### src/rtl/complex_pkg.sv
// Shared types and defaults for the complex row packet feeder.
package complex_pkg;

  localparam int ELEMENT_WIDTH = 64;
  localparam int NO_OF_UNITS   = 8;
  localparam int HOLD_CYCLES   = 2;
  localparam int HOLD_W        = 4;

  typedef enum logic [1:0] {
    IDLE = 2'd0,
    FILL = 2'd1,
    FULL = 2'd2,
    DONE = 2'd3
  } feeder_state_e;

  // One complex element: real part in the upper half, imaginary in the lower.
  typedef struct packed {
    logic [31:0] re;
    logic [31:0] im;
  } complex_t;

  // Ceiling division carried in 33 bits so a total near 2^32 cannot wrap.
  function automatic logic [31:0] ceil_div(input logic [31:0] num, input logic [31:0] den);
    logic [32:0] sum;
    logic [32:0] quo;
    sum = {1'b0, num} + {1'b0, den} - 33'd1;
    quo = sum / {1'b0, den};
    return quo[31:0];
  endfunction

endpackage

### src/rtl/complex_packet_assembler.sv
// Slot-indexed assembly of the two row packets. Slot 0 lands in the most
// significant element position; clear_i zeroes both buffers so a short final
// packet carries zeros in its unwritten slots.
module complex_packet_assembler #(
  parameter int ELEMENT_WIDTH = complex_pkg::ELEMENT_WIDTH,
  parameter int NO_OF_UNITS   = complex_pkg::NO_OF_UNITS,
  parameter int SLOT_W        = (NO_OF_UNITS > 1) ? $clog2(NO_OF_UNITS) : 1
) (
  input  logic                                 clk,
  input  logic                                 reset,
  input  logic                                 clear_i,
  input  logic                                 wr_en_i,
  input  logic [SLOT_W-1:0]                    slot_i,
  input  logic [ELEMENT_WIDTH-1:0]             a_i,
  input  logic [ELEMENT_WIDTH-1:0]             b_i,
  output logic [ELEMENT_WIDTH*NO_OF_UNITS-1:0] buf_a_o,
  output logic [ELEMENT_WIDTH*NO_OF_UNITS-1:0] buf_b_o
);

  logic [ELEMENT_WIDTH*NO_OF_UNITS-1:0] buf_a_q;
  logic [ELEMENT_WIDTH*NO_OF_UNITS-1:0] buf_b_q;

  // Clear takes priority over a write; otherwise write the addressed slot.
  always_ff @(posedge clk) begin
    if (reset || clear_i) begin
      buf_a_q <= '0;
      buf_b_q <= '0;
    end else if (wr_en_i) begin
      buf_a_q[ELEMENT_WIDTH*(NO_OF_UNITS-int'(slot_i))-1 -: ELEMENT_WIDTH] <= a_i;
      buf_b_q[ELEMENT_WIDTH*(NO_OF_UNITS-int'(slot_i))-1 -: ELEMENT_WIDTH] <= b_i;
    end
  end

  assign buf_a_o = buf_a_q;
  assign buf_b_o = buf_b_q;

endmodule

### src/rtl/complex_row_packet_feeder.sv
// Row packet feeder: gathers element pairs into two NO_OF_UNITS-wide packets,
// publishes them with a read_now strobe, and holds each published packet
// stable for HOLD_CYCLES while the next one fills behind it.
//
//   state | meaning
//   IDLE  | waiting for start; no input accepted
//   FILL  | accepting pairs into the assembly buffers
//   FULL  | packet complete; waits for hold_cnt==0, then publishes
//   DONE  | last packet issued; done pulses next cycle, back to IDLE
module complex_row_packet_feeder
  import complex_pkg::feeder_state_e;
  import complex_pkg::IDLE;
  import complex_pkg::FILL;
  import complex_pkg::FULL;
  import complex_pkg::DONE;
  import complex_pkg::HOLD_W;
  import complex_pkg::ceil_div;
#(
  parameter int ELEMENT_WIDTH = complex_pkg::ELEMENT_WIDTH,
  parameter int NO_OF_UNITS   = complex_pkg::NO_OF_UNITS,
  parameter int HOLD_CYCLES   = complex_pkg::HOLD_CYCLES
) (
  input  logic                                 clk,
  input  logic                                 reset,
  input  logic                                 start,
  input  logic [31:0]                          total,
  input  logic                                 in_valid,
  output logic                                 in_ready,
  input  logic [ELEMENT_WIDTH-1:0]             in_a,
  input  logic [ELEMENT_WIDTH-1:0]             in_b,
  output logic [ELEMENT_WIDTH*NO_OF_UNITS-1:0] first_row_output,
  output logic [ELEMENT_WIDTH*NO_OF_UNITS-1:0] second_row_output,
  output logic                                 read_now,
  output logic                                 busy,
  output logic                                 done,
  output logic [31:0]                          packets_sent
);

  localparam int SLOT_W = (NO_OF_UNITS > 1) ? $clog2(NO_OF_UNITS) : 1;
  localparam int PKT_W  = ELEMENT_WIDTH * NO_OF_UNITS;
  localparam logic [SLOT_W-1:0] LAST_SLOT = SLOT_W'(NO_OF_UNITS - 1);
  localparam logic [HOLD_W-1:0] HOLD_LOAD = HOLD_W'(HOLD_CYCLES);

  feeder_state_e     state_q, state_d;
  logic [SLOT_W-1:0] slot_q, slot_d;
  logic [31:0]       elem_left_q, elem_left_d;
  logic [31:0]       pkt_total_q, pkt_total_d;
  logic [31:0]       packets_sent_q, packets_sent_d;
  logic [HOLD_W-1:0] hold_q, hold_d;
  logic [PKT_W-1:0]  first_q, first_d;
  logic [PKT_W-1:0]  second_q, second_d;
  logic              read_now_q, read_now_d;
  logic              done_q, done_d;

  logic              wr_en;
  logic              clear;
  logic [PKT_W-1:0]  buf_a;
  logic [PKT_W-1:0]  buf_b;

  complex_packet_assembler #(
    .ELEMENT_WIDTH (ELEMENT_WIDTH),
    .NO_OF_UNITS   (NO_OF_UNITS),
    .SLOT_W        (SLOT_W)
  ) u_assembler (
    .clk     (clk),
    .reset   (reset),
    .clear_i (clear),
    .wr_en_i (wr_en),
    .slot_i  (slot_q),
    .a_i     (in_a),
    .b_i     (in_b),
    .buf_a_o (buf_a),
    .buf_b_o (buf_b)
  );

  // State and datapath registers; reset wins over every other input.
  always_ff @(posedge clk) begin
    if (reset) begin
      state_q        <= IDLE;
      slot_q         <= '0;
      elem_left_q    <= '0;
      pkt_total_q    <= '0;
      packets_sent_q <= '0;
      hold_q         <= '0;
      first_q        <= '0;
      second_q       <= '0;
      read_now_q     <= 1'b0;
      done_q         <= 1'b0;
    end else begin
      state_q        <= state_d;
      slot_q         <= slot_d;
      elem_left_q    <= elem_left_d;
      pkt_total_q    <= pkt_total_d;
      packets_sent_q <= packets_sent_d;
      hold_q         <= hold_d;
      first_q        <= first_d;
      second_q       <= second_d;
      read_now_q     <= read_now_d;
      done_q         <= done_d;
    end
  end

  // Next-state logic: job setup, slot filling, hold-gated publish, done pulse.
  always_comb begin
    state_d        = state_q;
    slot_d         = slot_q;
    elem_left_d    = elem_left_q;
    pkt_total_d    = pkt_total_q;
    packets_sent_d = packets_sent_q;
    hold_d         = hold_q;
    first_d        = first_q;
    second_d       = second_q;
    read_now_d     = 1'b0;
    done_d         = 1'b0;
    wr_en          = 1'b0;
    clear          = 1'b0;

    // The hold timer only ever reloads from zero, so it can count freely here.
    if (hold_q != '0) begin
      hold_d = hold_q - 1'b1;
    end

    case (state_q)
      IDLE: begin
        if (start) begin
          elem_left_d    = total;
          pkt_total_d    = ceil_div(total, 32'(NO_OF_UNITS));
          packets_sent_d = '0;
          slot_d         = '0;
          state_d        = (total == 32'd0) ? DONE : FILL;
        end
      end
      FILL: begin
        if (in_valid) begin
          wr_en       = 1'b1;
          elem_left_d = elem_left_q - 32'd1;
          slot_d      = slot_q + 1'b1;
          if (slot_q == LAST_SLOT || elem_left_q == 32'd1) begin
            state_d = FULL;
          end
        end
      end
      FULL: begin
        if (hold_q == '0) begin
          first_d        = buf_a;
          second_d       = buf_b;
          read_now_d     = 1'b1;
          hold_d         = HOLD_LOAD;
          packets_sent_d = packets_sent_q + 32'd1;
          slot_d         = '0;
          clear          = 1'b1;
          state_d        = (packets_sent_q + 32'd1 == pkt_total_q) ? DONE : FILL;
        end
      end
      DONE: begin
        done_d  = 1'b1;
        state_d = IDLE;
      end
      default: begin
        state_d = IDLE;
      end
    endcase
  end

  assign in_ready          = (state_q == FILL);
  assign busy              = (state_q != IDLE);
  assign first_row_output  = first_q;
  assign second_row_output = second_q;
  assign read_now          = read_now_q;
  assign done              = done_q;
  assign packets_sent      = packets_sent_q;

endmodule

### config.mk
export PLATFORM = ihp-sg13g2
export DESIGN_NAME = complex_row_packet_feeder
export DESIGN_NICKNAME = d
export VERILOG_FILES = /design/src/rtl/complex_pkg.sv /design/src/rtl/complex_packet_assembler.sv /design/src/rtl/complex_row_packet_feeder.sv
export SDC_FILE = /design/constraint.sdc
export NUM_CORES = 2
export LEC_CHECK = 0
export ABC_AREA = 1
export CAP_MARGIN = 20
export CORE_MARGIN = 20
export CORE_UTILIZATION = 46
export DETAILED_ROUTE_END_ITERATION = 7
export DONT_BUFFER_PORTS = 1
export GPL_TIMING_DRIVEN = 0
export PLACE_DENSITY = 0.72
export SLEW_MARGIN = 5
export SYNTH_ARGS = -nofsm -noshare
export SYNTH_HDL_FRONTEND = slang
export SYNTH_SLANG_ARGS = --single-unit
### constraint.sdc
create_clock -name clk -period 3.2 [get_ports clk]
set_input_delay 0.8 -clock clk [delete_from_list [all_inputs] [get_ports clk]]
set_output_delay 0.8 -clock clk [all_outputs]
set_load 0.005 [all_outputs]
# --- Yosys cells after proc, flatten, opt, wreduce, memory -nomap -nowiden ---
# Cells that the tools add are included.
totals:
  register_bits: 2153
  input_bits: 164
  output_inout_bits: 1060
  wordCells: 77
op_classes:
  addsub: 9
  eq_ne: 10
  n_shift: 3
  mux: 27
  reduce_logical: 16
op_table:
  columns: ["op", "n"]
  rows:
  - ["64-bit by 33-bit indexed part select with 575-bit output", 2]
  - ["512-bit bitwise mux", 2]
  - ["64-bit by 33-bit variable shift with 575-bit output, first input constant", 1]
  - ["32-bit two-way mux", 4]
  - ["32-bit one-hot mux with 2 select lines", 2]
  - ["32-bit by 4-bit adder with 33-bit output, second input constant", 1]
  - ["32-bit negation with 33-bit output", 1]
  - ["33-bit by 1-bit subtractor with 33-bit output, second input constant", 1]
  - ["32-bit by 1-bit adder with 32-bit output, second input constant", 1]
  - ["32-bit by 1-bit equality test with 1-bit output, second input constant", 1]
  - ["32-bit by 30-bit equality test with 1-bit output", 1]
  - ["32-bit logical NOT", 1]
  - ["32-bit by 1-bit subtractor with 32-bit output, second input constant", 1]
  - ["2-bit two-way mux", 6]
  - ["4-bit two-way mux", 3]
  - ["11-bit by 2-bit subtractor with 12-bit output, second input constant", 1]
  - ["3-bit two-way mux", 3]
  - ["3-bit one-hot mux with 3 select lines", 1]
  - ["2-bit one-hot mux with 4 select lines", 1]
  - ["4-bit AND reduction", 2]
  - ["2-bit != test, second input constant", 3]
  - ["3-bit AND reduction", 2]
  - ["2-bit nonzero test", 3]
  - ["1-bit two-way mux", 5]
  - ["other kinds (13)", 16]

# --- Logic depth before layout (Yosys ltp) ---
depth:
  depth_word: 5
  mapped_depth: 28

# --- By module ---
# Synthesis repeated with hierarchy kept, for this count alone.
unflattened:
  cells_unflattened: 11213
  area_unflattened_um2: 181094.5
by_module_without_submodules:
  columns: ["module", "n_inst", "cells_each", "area_per_inst_um2"]
  rows:
  - ["complex_packet_assembler", 1, 5841, 92106.2]
  - ["complex_row_packet_feeder", 1, 5372, 88988.3]

# --- Worst setup path after synthesis ---
# OpenSTA, ideal clock, no wires.
synth_path:
  path_type: "input-to-reg"
  start: "in total[0]"
  end: "reg pkt_total_q[28]"
  setup_time_ns: 0.125
  arrival_ns: 2.918
  required_ns: 3.075
  setup_slack_ns: 0.157
  cell_stages: 27
  path_buffers: 2
  path_cell_list: "nor3_2 -> inv_2 -> nand3_1 -> buf_4 -> nor2_2 -> nand2_2 -> nor2_2 -> nand4_1 -> nor2_2 -> nand2_2 -> nor2_2 -> nand2_2 -> nor2_2 -> nand2_2 -> nor2_2 -> nand2_2 -> nor2_2 -> nand2_2 -> nor2_2 -> nand2_2 -> nor3_2 -> nand2b_2 -> buf_4 -> nor3_2 -> nand4_1 -> nand2_2 -> a21oi_2"
synth_between:
  elab_chain_len: 2
synth_lines:
  columns: ["element", "line_no", "rtl"]
  rows:
  - ["from (decl)", "complex_row_packet_feeder.sv:26", "input logic [31:0] total,"]
  - ["32-bit by 4-bit adder with 33-bit output", "complex_pkg.sv:26", "sum = {1'b0, num} + {1'b0, den} - 33'd1;"]
  - ["33-bit by 1-bit subtractor with 33-bit output", "complex_pkg.sv:26", null]
  - ["to (signal assigned)", "complex_row_packet_feeder.sv:93", "pkt_total_q <= pkt_total_d;"]
  - ["to (decl)", "complex_row_packet_feeder.sv:47", "logic [31:0] pkt_total_q, pkt_total_d;"]
# Every way passes these cells.
# A chain may end at the register's enable or synchronous reset.

# --- Final worst setup path ---
layout_path:
  start: "reg packets_sent_q[1], in the netlist packets_sent[1]"
  end: "reg state_q[1]"
layout_between:
  elab_chain_len: 5
layout_lines:
  columns: ["element", "line_no", "rtl"]
  rows:
  - ["from (decl)", "complex_row_packet_feeder.sv:48", "logic [31:0] packets_sent_q, packets_sent_d;"]
  - ["from (signal assigned)", "complex_row_packet_feeder.sv:94", "packets_sent_q <= packets_sent_d;"]
  - ["32-bit by 1-bit adder with 32-bit output", "complex_row_packet_feeder.sv:152", "state_d = (packets_sent_q + 32'd1 == pkt_total_q) ? DONE : FILL;"]
  - ["32-bit by 30-bit equality test with 1-bit output", "complex_row_packet_feeder.sv:152", null]
  - ["2-bit two-way mux", "complex_row_packet_feeder.sv:152", null]
  - ["2-bit two-way mux", "complex_row_packet_feeder.sv:144", "if (hold_q == '0) begin"]
  - ["2-bit one-hot mux with 4 select lines", "complex_row_packet_feeder.sv:123", "case (state_q)"]
  - ["to (signal assigned)", "complex_row_packet_feeder.sv:90", "state_q <= state_d;"]
  - ["to (decl)", "complex_row_packet_feeder.sv:44", "feeder_state_e state_q, state_d;"]
# Every way passes these cells. The select of a mux whose other input is x is not followed.

==> impl.org <==
** Timing
- The worst path meets setup with 0.175 ns of slack.
- Final period utilization :: 0.945
- Fin. max-slew vios :: 0
- Minimum period implied by the final worst setup slack :: 3.03 ns
- The worst pin sits at a relative slew slack of 0.690.
- For the pin with the worst max-slew slack, the measured transition is 0.778 ns.
- The final number of hold-violating endpoints was 0.
- Setup violations remaining at the end of the flow were counted as 0.
- Worst-case clock skew :: 0.0210 ns
- Final hold analysis gives a worst-case slack of 0.280 ns.
- Derived from the worst setup path, the maximum achievable clock frequency is 331 MHz.
- Number of max-fanout violations in the final report :: 5

** Die
- Pin placement for this block handled 1,224 I/O pins.
- The initial utilization of the core area, before any placement, comes to 0.465.
- From left edge to right edge, the die measures 628 um.
- The die is 628 um tall.
- The flow inserted 0 tap cells.
- After floorplanning, the core was sized to cover 342,000 um^2.
- # rows :: 154
- The die covers 394,000 um^2.

** Power and ir drop
- Fraction of power spent switching nets :: 0.179
- Internal Pwr Total :: 56.0 mW
- For this design the total switching power over the nets is 12.2 mW.
- The analysis attributes to cell leakage a power of 10,300 nW.
- Combinational group share of total power :: 0.059
- VDD sags by at most 0.0128 V.
- Sequential share of power :: 0.551
- Fraction of power consumed by the clock network :: 0.390
- PwrDens :: 347 nW/um^2

** Drt
- Number of detailed-route iterations in the first pass :: 5
- Total vias in the final route :: 73,100
- The count of nets left with antenna violations once routing finished came out at 0.
- The detailed router finished its first iteration with 5,412 violations.
- In the routed design, unresolved DRC markers number 0.
- Routed vias/inst :: 6.11
- Wire length per cell after detailed routing :: 41.0 um
- Post-detailed-routing wire length :: 490 mm

** Cells and area
- Leaving out fill and tap cells, the most frequent cell in the layout is sg13g2_tiehi.
- Most frequent cells in the layout :: sg13g2_tiehi (2,153), sg13g2_dfrbpq_1 (2,152), sg13g2_o21ai_1 (2,143)
- Filler Cells Inserted :: 17,400
- The count of cells in the finished layout, fillers not included, comes to 12,000.
- Final cell utilization of the core :: 0.575
- Final-stage net count :: 12,100
- Layout Cell Area excl Fill :: 197,000 um^2
- In the final layout, the share of cells above drive strength 1 is 0.0392.
- Relative area change from synthesis to final layout :: 23.7%

** Global routing
- Overall routing resource usage :: 0.154
- Metal4 demand-to-capacity share in global routing :: 0.0172
- Metal2 is the most crowded layer.
- Routing usage on Metal2 :: 0.345
- GR Overflow Total :: 0
- The via count of the first global-routing pass came to 70,600.
- The first global-routing pass estimated 663 mm of wire.
- Number of antenna violations at the first check in global routing :: 13
- In the global route stage, Metal3 resource usage came out at 0.260.
- Entering global routing, the biggest net connects 17 pins.

** Setup path
- STA classifies the critical path endpoint as a flip-flop.
- Highest cell delay on the worst timing path :: 0.31 ns
- Peak fanout along the critical path :: 5
- Cell mode on critical path :: sg13g2_nor3_1
- The critical path contains buffers and inverters numbering 3 combined.
- Crit path arrival time :: 3.36 ns
- Ordered list of cells on the worst path :: buf_8 -> nand2_2 -> nor3_1 -> nand4_1 -> nor3_2 -> nand4_1 -> buf_2 -> nor3_1 -> nand3_1 -> buf_1 -> nor2_1 -> nand3_1 -> nand2_1 -> nand2_1 -> nand2_1 -> nand2_1 -> nor3_1 -> nand3_1 -> nor3_1 -> nand3_1 -> nor3_1 -> nand2_2 -> a21oi_1
- The largest individual stage delay along the critical path comes from the cell sg13g2_nand4_1.
- On the critical path the largest part of the delay comes from simple AND/OR/NAND/NOR gates.
- The worst setup path is of the flip-flop to flip-flop kind.
- STA classifies the critical path startpoint as a flip-flop.
- STA puts the critical path data required time at 3.53 ns.

** Outcome
- The checks that failed: fanout limit.
- Result of the run :: finished, violations left

** Clocking
- Clock-pin slew was measured on the worst setup and hold paths at 0.03 ns.
- The H-tree was split into 6 levels.
- TritonCTS created 351 clock buffers.
- TritonCTS built the clock tree.
- Number of hold-repair buffers added at the cts stage :: 0
- No sink is reached through more buffers than the 4 on the longest clock path.
- Buffer type at the clock tree root :: sg13g2_buf_16
- At the later pin of the worst-skew pair, clock insertion delay measures 0.46 ns.
- Total clock sinks :: 2,153

** Synth
- Synthesis warning total :: 1
- After synthesis, the netlist uses 34 different library cells.
- Of the synthesized area, sequential elements account for 0.664.
- The cell area that synthesis handed to floorplanning was 159,000 um^2.
- Synthesized instance count :: 8,844
- In this run the mean area of a mapped cell was 18.0 um^2.
- Synthesis inferred 2,153 register bits.

** Placed design
- The congestion estimate from routability-driven global placement came to 0.600.
- Half-perimeter wire length after placement :: 392 mm
- Count of buffers from port buffering :: 0
- Once placement finished, the instance area stood at 179,000 um^2.
- OpenSTA, run right after detailed placement, puts the worst setup slack at -0.521 ns.
- In this run, placement finished with an instance count of 11,500.

** Flow run
- MaxCap Viol Count :: 0

** Hold path
- The worst hold path belongs to the class flip-flop to flip-flop.
## cells by family (layout without fill, tap and decap cells)
group	Yosys count	in the layout	share of synthesized area
flip-flops	2153	2153	0.664
buffers and inverters	1966	2920	0.0772
other	1	2175	0.0000457
XOR/XNOR	51	51	0.00466
AO/OA/AOI/OAI	3286	3286	0.188
AND/OR/NAND/NOR	1387	1387	0.0663
## flip-flops by register name, indices dropped and copies added, names as in the netlist, 2 cells and up
name and flops:
first_row_output 512, second_row_output 512, u_assembler.buf_a_o 512, u_assembler.buf_b_o 512, elem_left_q 32, packets_sent 32
pkt_total_q 30, hold_q 4, slot_q 3, state_q 2
## Yosys cell counts
master	count	area, um^2
sg13g2_xnor2_1	38	552
sg13g2_a21oi_1	1110	10100
sg13g2_xor2_1	13	189
sg13g2_and2_1	1	9.07
sg13g2_nand2b_2	2	29.0
sg13g2_a21o_1	3	38.1
sg13g2_nor3_1	21	191
sg13g2_dfrbpq_1	2153	105000
sg13g2_tiehi	1	7.26
sg13g2_nor4_1	11	120
sg13g2_a22oi_1	22	239
sg13g2_inv_2	1	7.26
sg13g2_buf_16	2	90.7
sg13g2_nand2_1	1148	8330
sg13g2_nor2_2	9	98.0
sg13g2_inv_1	1281	6970
sg13g2_nand3b_1	2	25.4
sg13g2_buf_1	660	4790
sg13g2_o21ai_1	2143	19400
sg13g2_a21oi_2	1	14.5
sg13g2_nand3_1	54	490
sg13g2_nor2_1	72	523
sg13g2_nand2_2	12	131
sg13g2_or2_1	1	9.07
sg13g2_nand2b_1	19	172
sg13g2_and3_1	1	12.7
sg13g2_buf_4	4	58.1
sg13g2_a221oi_1	7	102
sg13g2_buf_8	13	307
sg13g2_nor2b_2	1	12.7
sg13g2_buf_2	5	45.4
sg13g2_nor3_2	8	131
sg13g2_nor2b_1	6	54.4
sg13g2_nand4_1	19	207
## worst min-delay path: stages (launching register included)
cell and delay, ns:
sg13g2_dfrbpq_1 0.18, sg13g2_nand2_1 0.04, sg13g2_o21ai_1 0.04
## stage by stage
step           setup TNS, ns  total power [mW]
2_1_floorplan              0              39.8
3_3_place_gp           -9.26              41.2
3_5_place_dp          -25.96              41.8
4_1_cts                    0              68.0
5_1_grt              -0.0709              69.5
6_report                   0              68.3
## layout make-up
| type | instances | area (um^2) | share of cell area |
|---|---|---|---|
| tie | 2153 | 15600 | 0.0795 |
| clock buffer | 394 | 17900 | 0.0909 |
| sequential | 2153 | 105000 | 0.536 |
| buffer | 684 | 5320 | 0.0270 |
| antenna | 22 | 120 | 0.000609 |
| clock inverter | 1 | 5.44 | 0.0000277 |
| inverter | 1282 | 6980 | 0.0355 |
| timing repair buffer | 559 | 4060 | 0.0207 |
| multi-input combinational | 4724 | 41200 | 0.210 |
## path summary, 6_finish.rpt
check,startpoint,slack [ns],cells after the start,end
setup / recovery,packets_sent[1]$_SDFFE_PP0P_,0.17,23,state_q[1]$_SDFFE_PP0P_
hold / removal,u_assembler.buf_b_o[112]$_SDFFE_PP0P_,0.28,2,second_row_output[112]$_SDFFE_PP0P_
setup reg to reg,packets_sent[1]$_SDFFE_PP0P_,0.17,23,state_q[1]$_SDFFE_PP0P_
hold reg to reg,u_assembler.buf_b_o[112]$_SDFFE_PP0P_,0.28,2,second_row_output[112]$_SDFFE_PP0P_
## power by group through the flow
stage	Combinational, mW	Sequential [mW]	Clock (mW)
6_report	3.99	37.6	26.6
5_1_grt	4.38	37.7	27.5
4_1_cts	3.88	37.6	26.5
3_5_place_dp	3.85	37.9	0
3_3_place_gp	3.32	37.9	0
2_1_floorplan	2.05	37.8	0
## what timing repair did
item | 4_1_cts | 5_1_grt
pin swaps | 0 | 3
gates resized for setup | 4 | 13
endpoints found under the setup margin | 62 | 95
setup buffers | 0 | 5
## metal layers
layer   routed length [um]  up-vias
Metal1                   -    34700
Metal2              224000    35000
Metal3              227000     3386
Metal4               36400      120
Metal5                2330        -
Note: power is estimated with default switching activity, not from simulation.
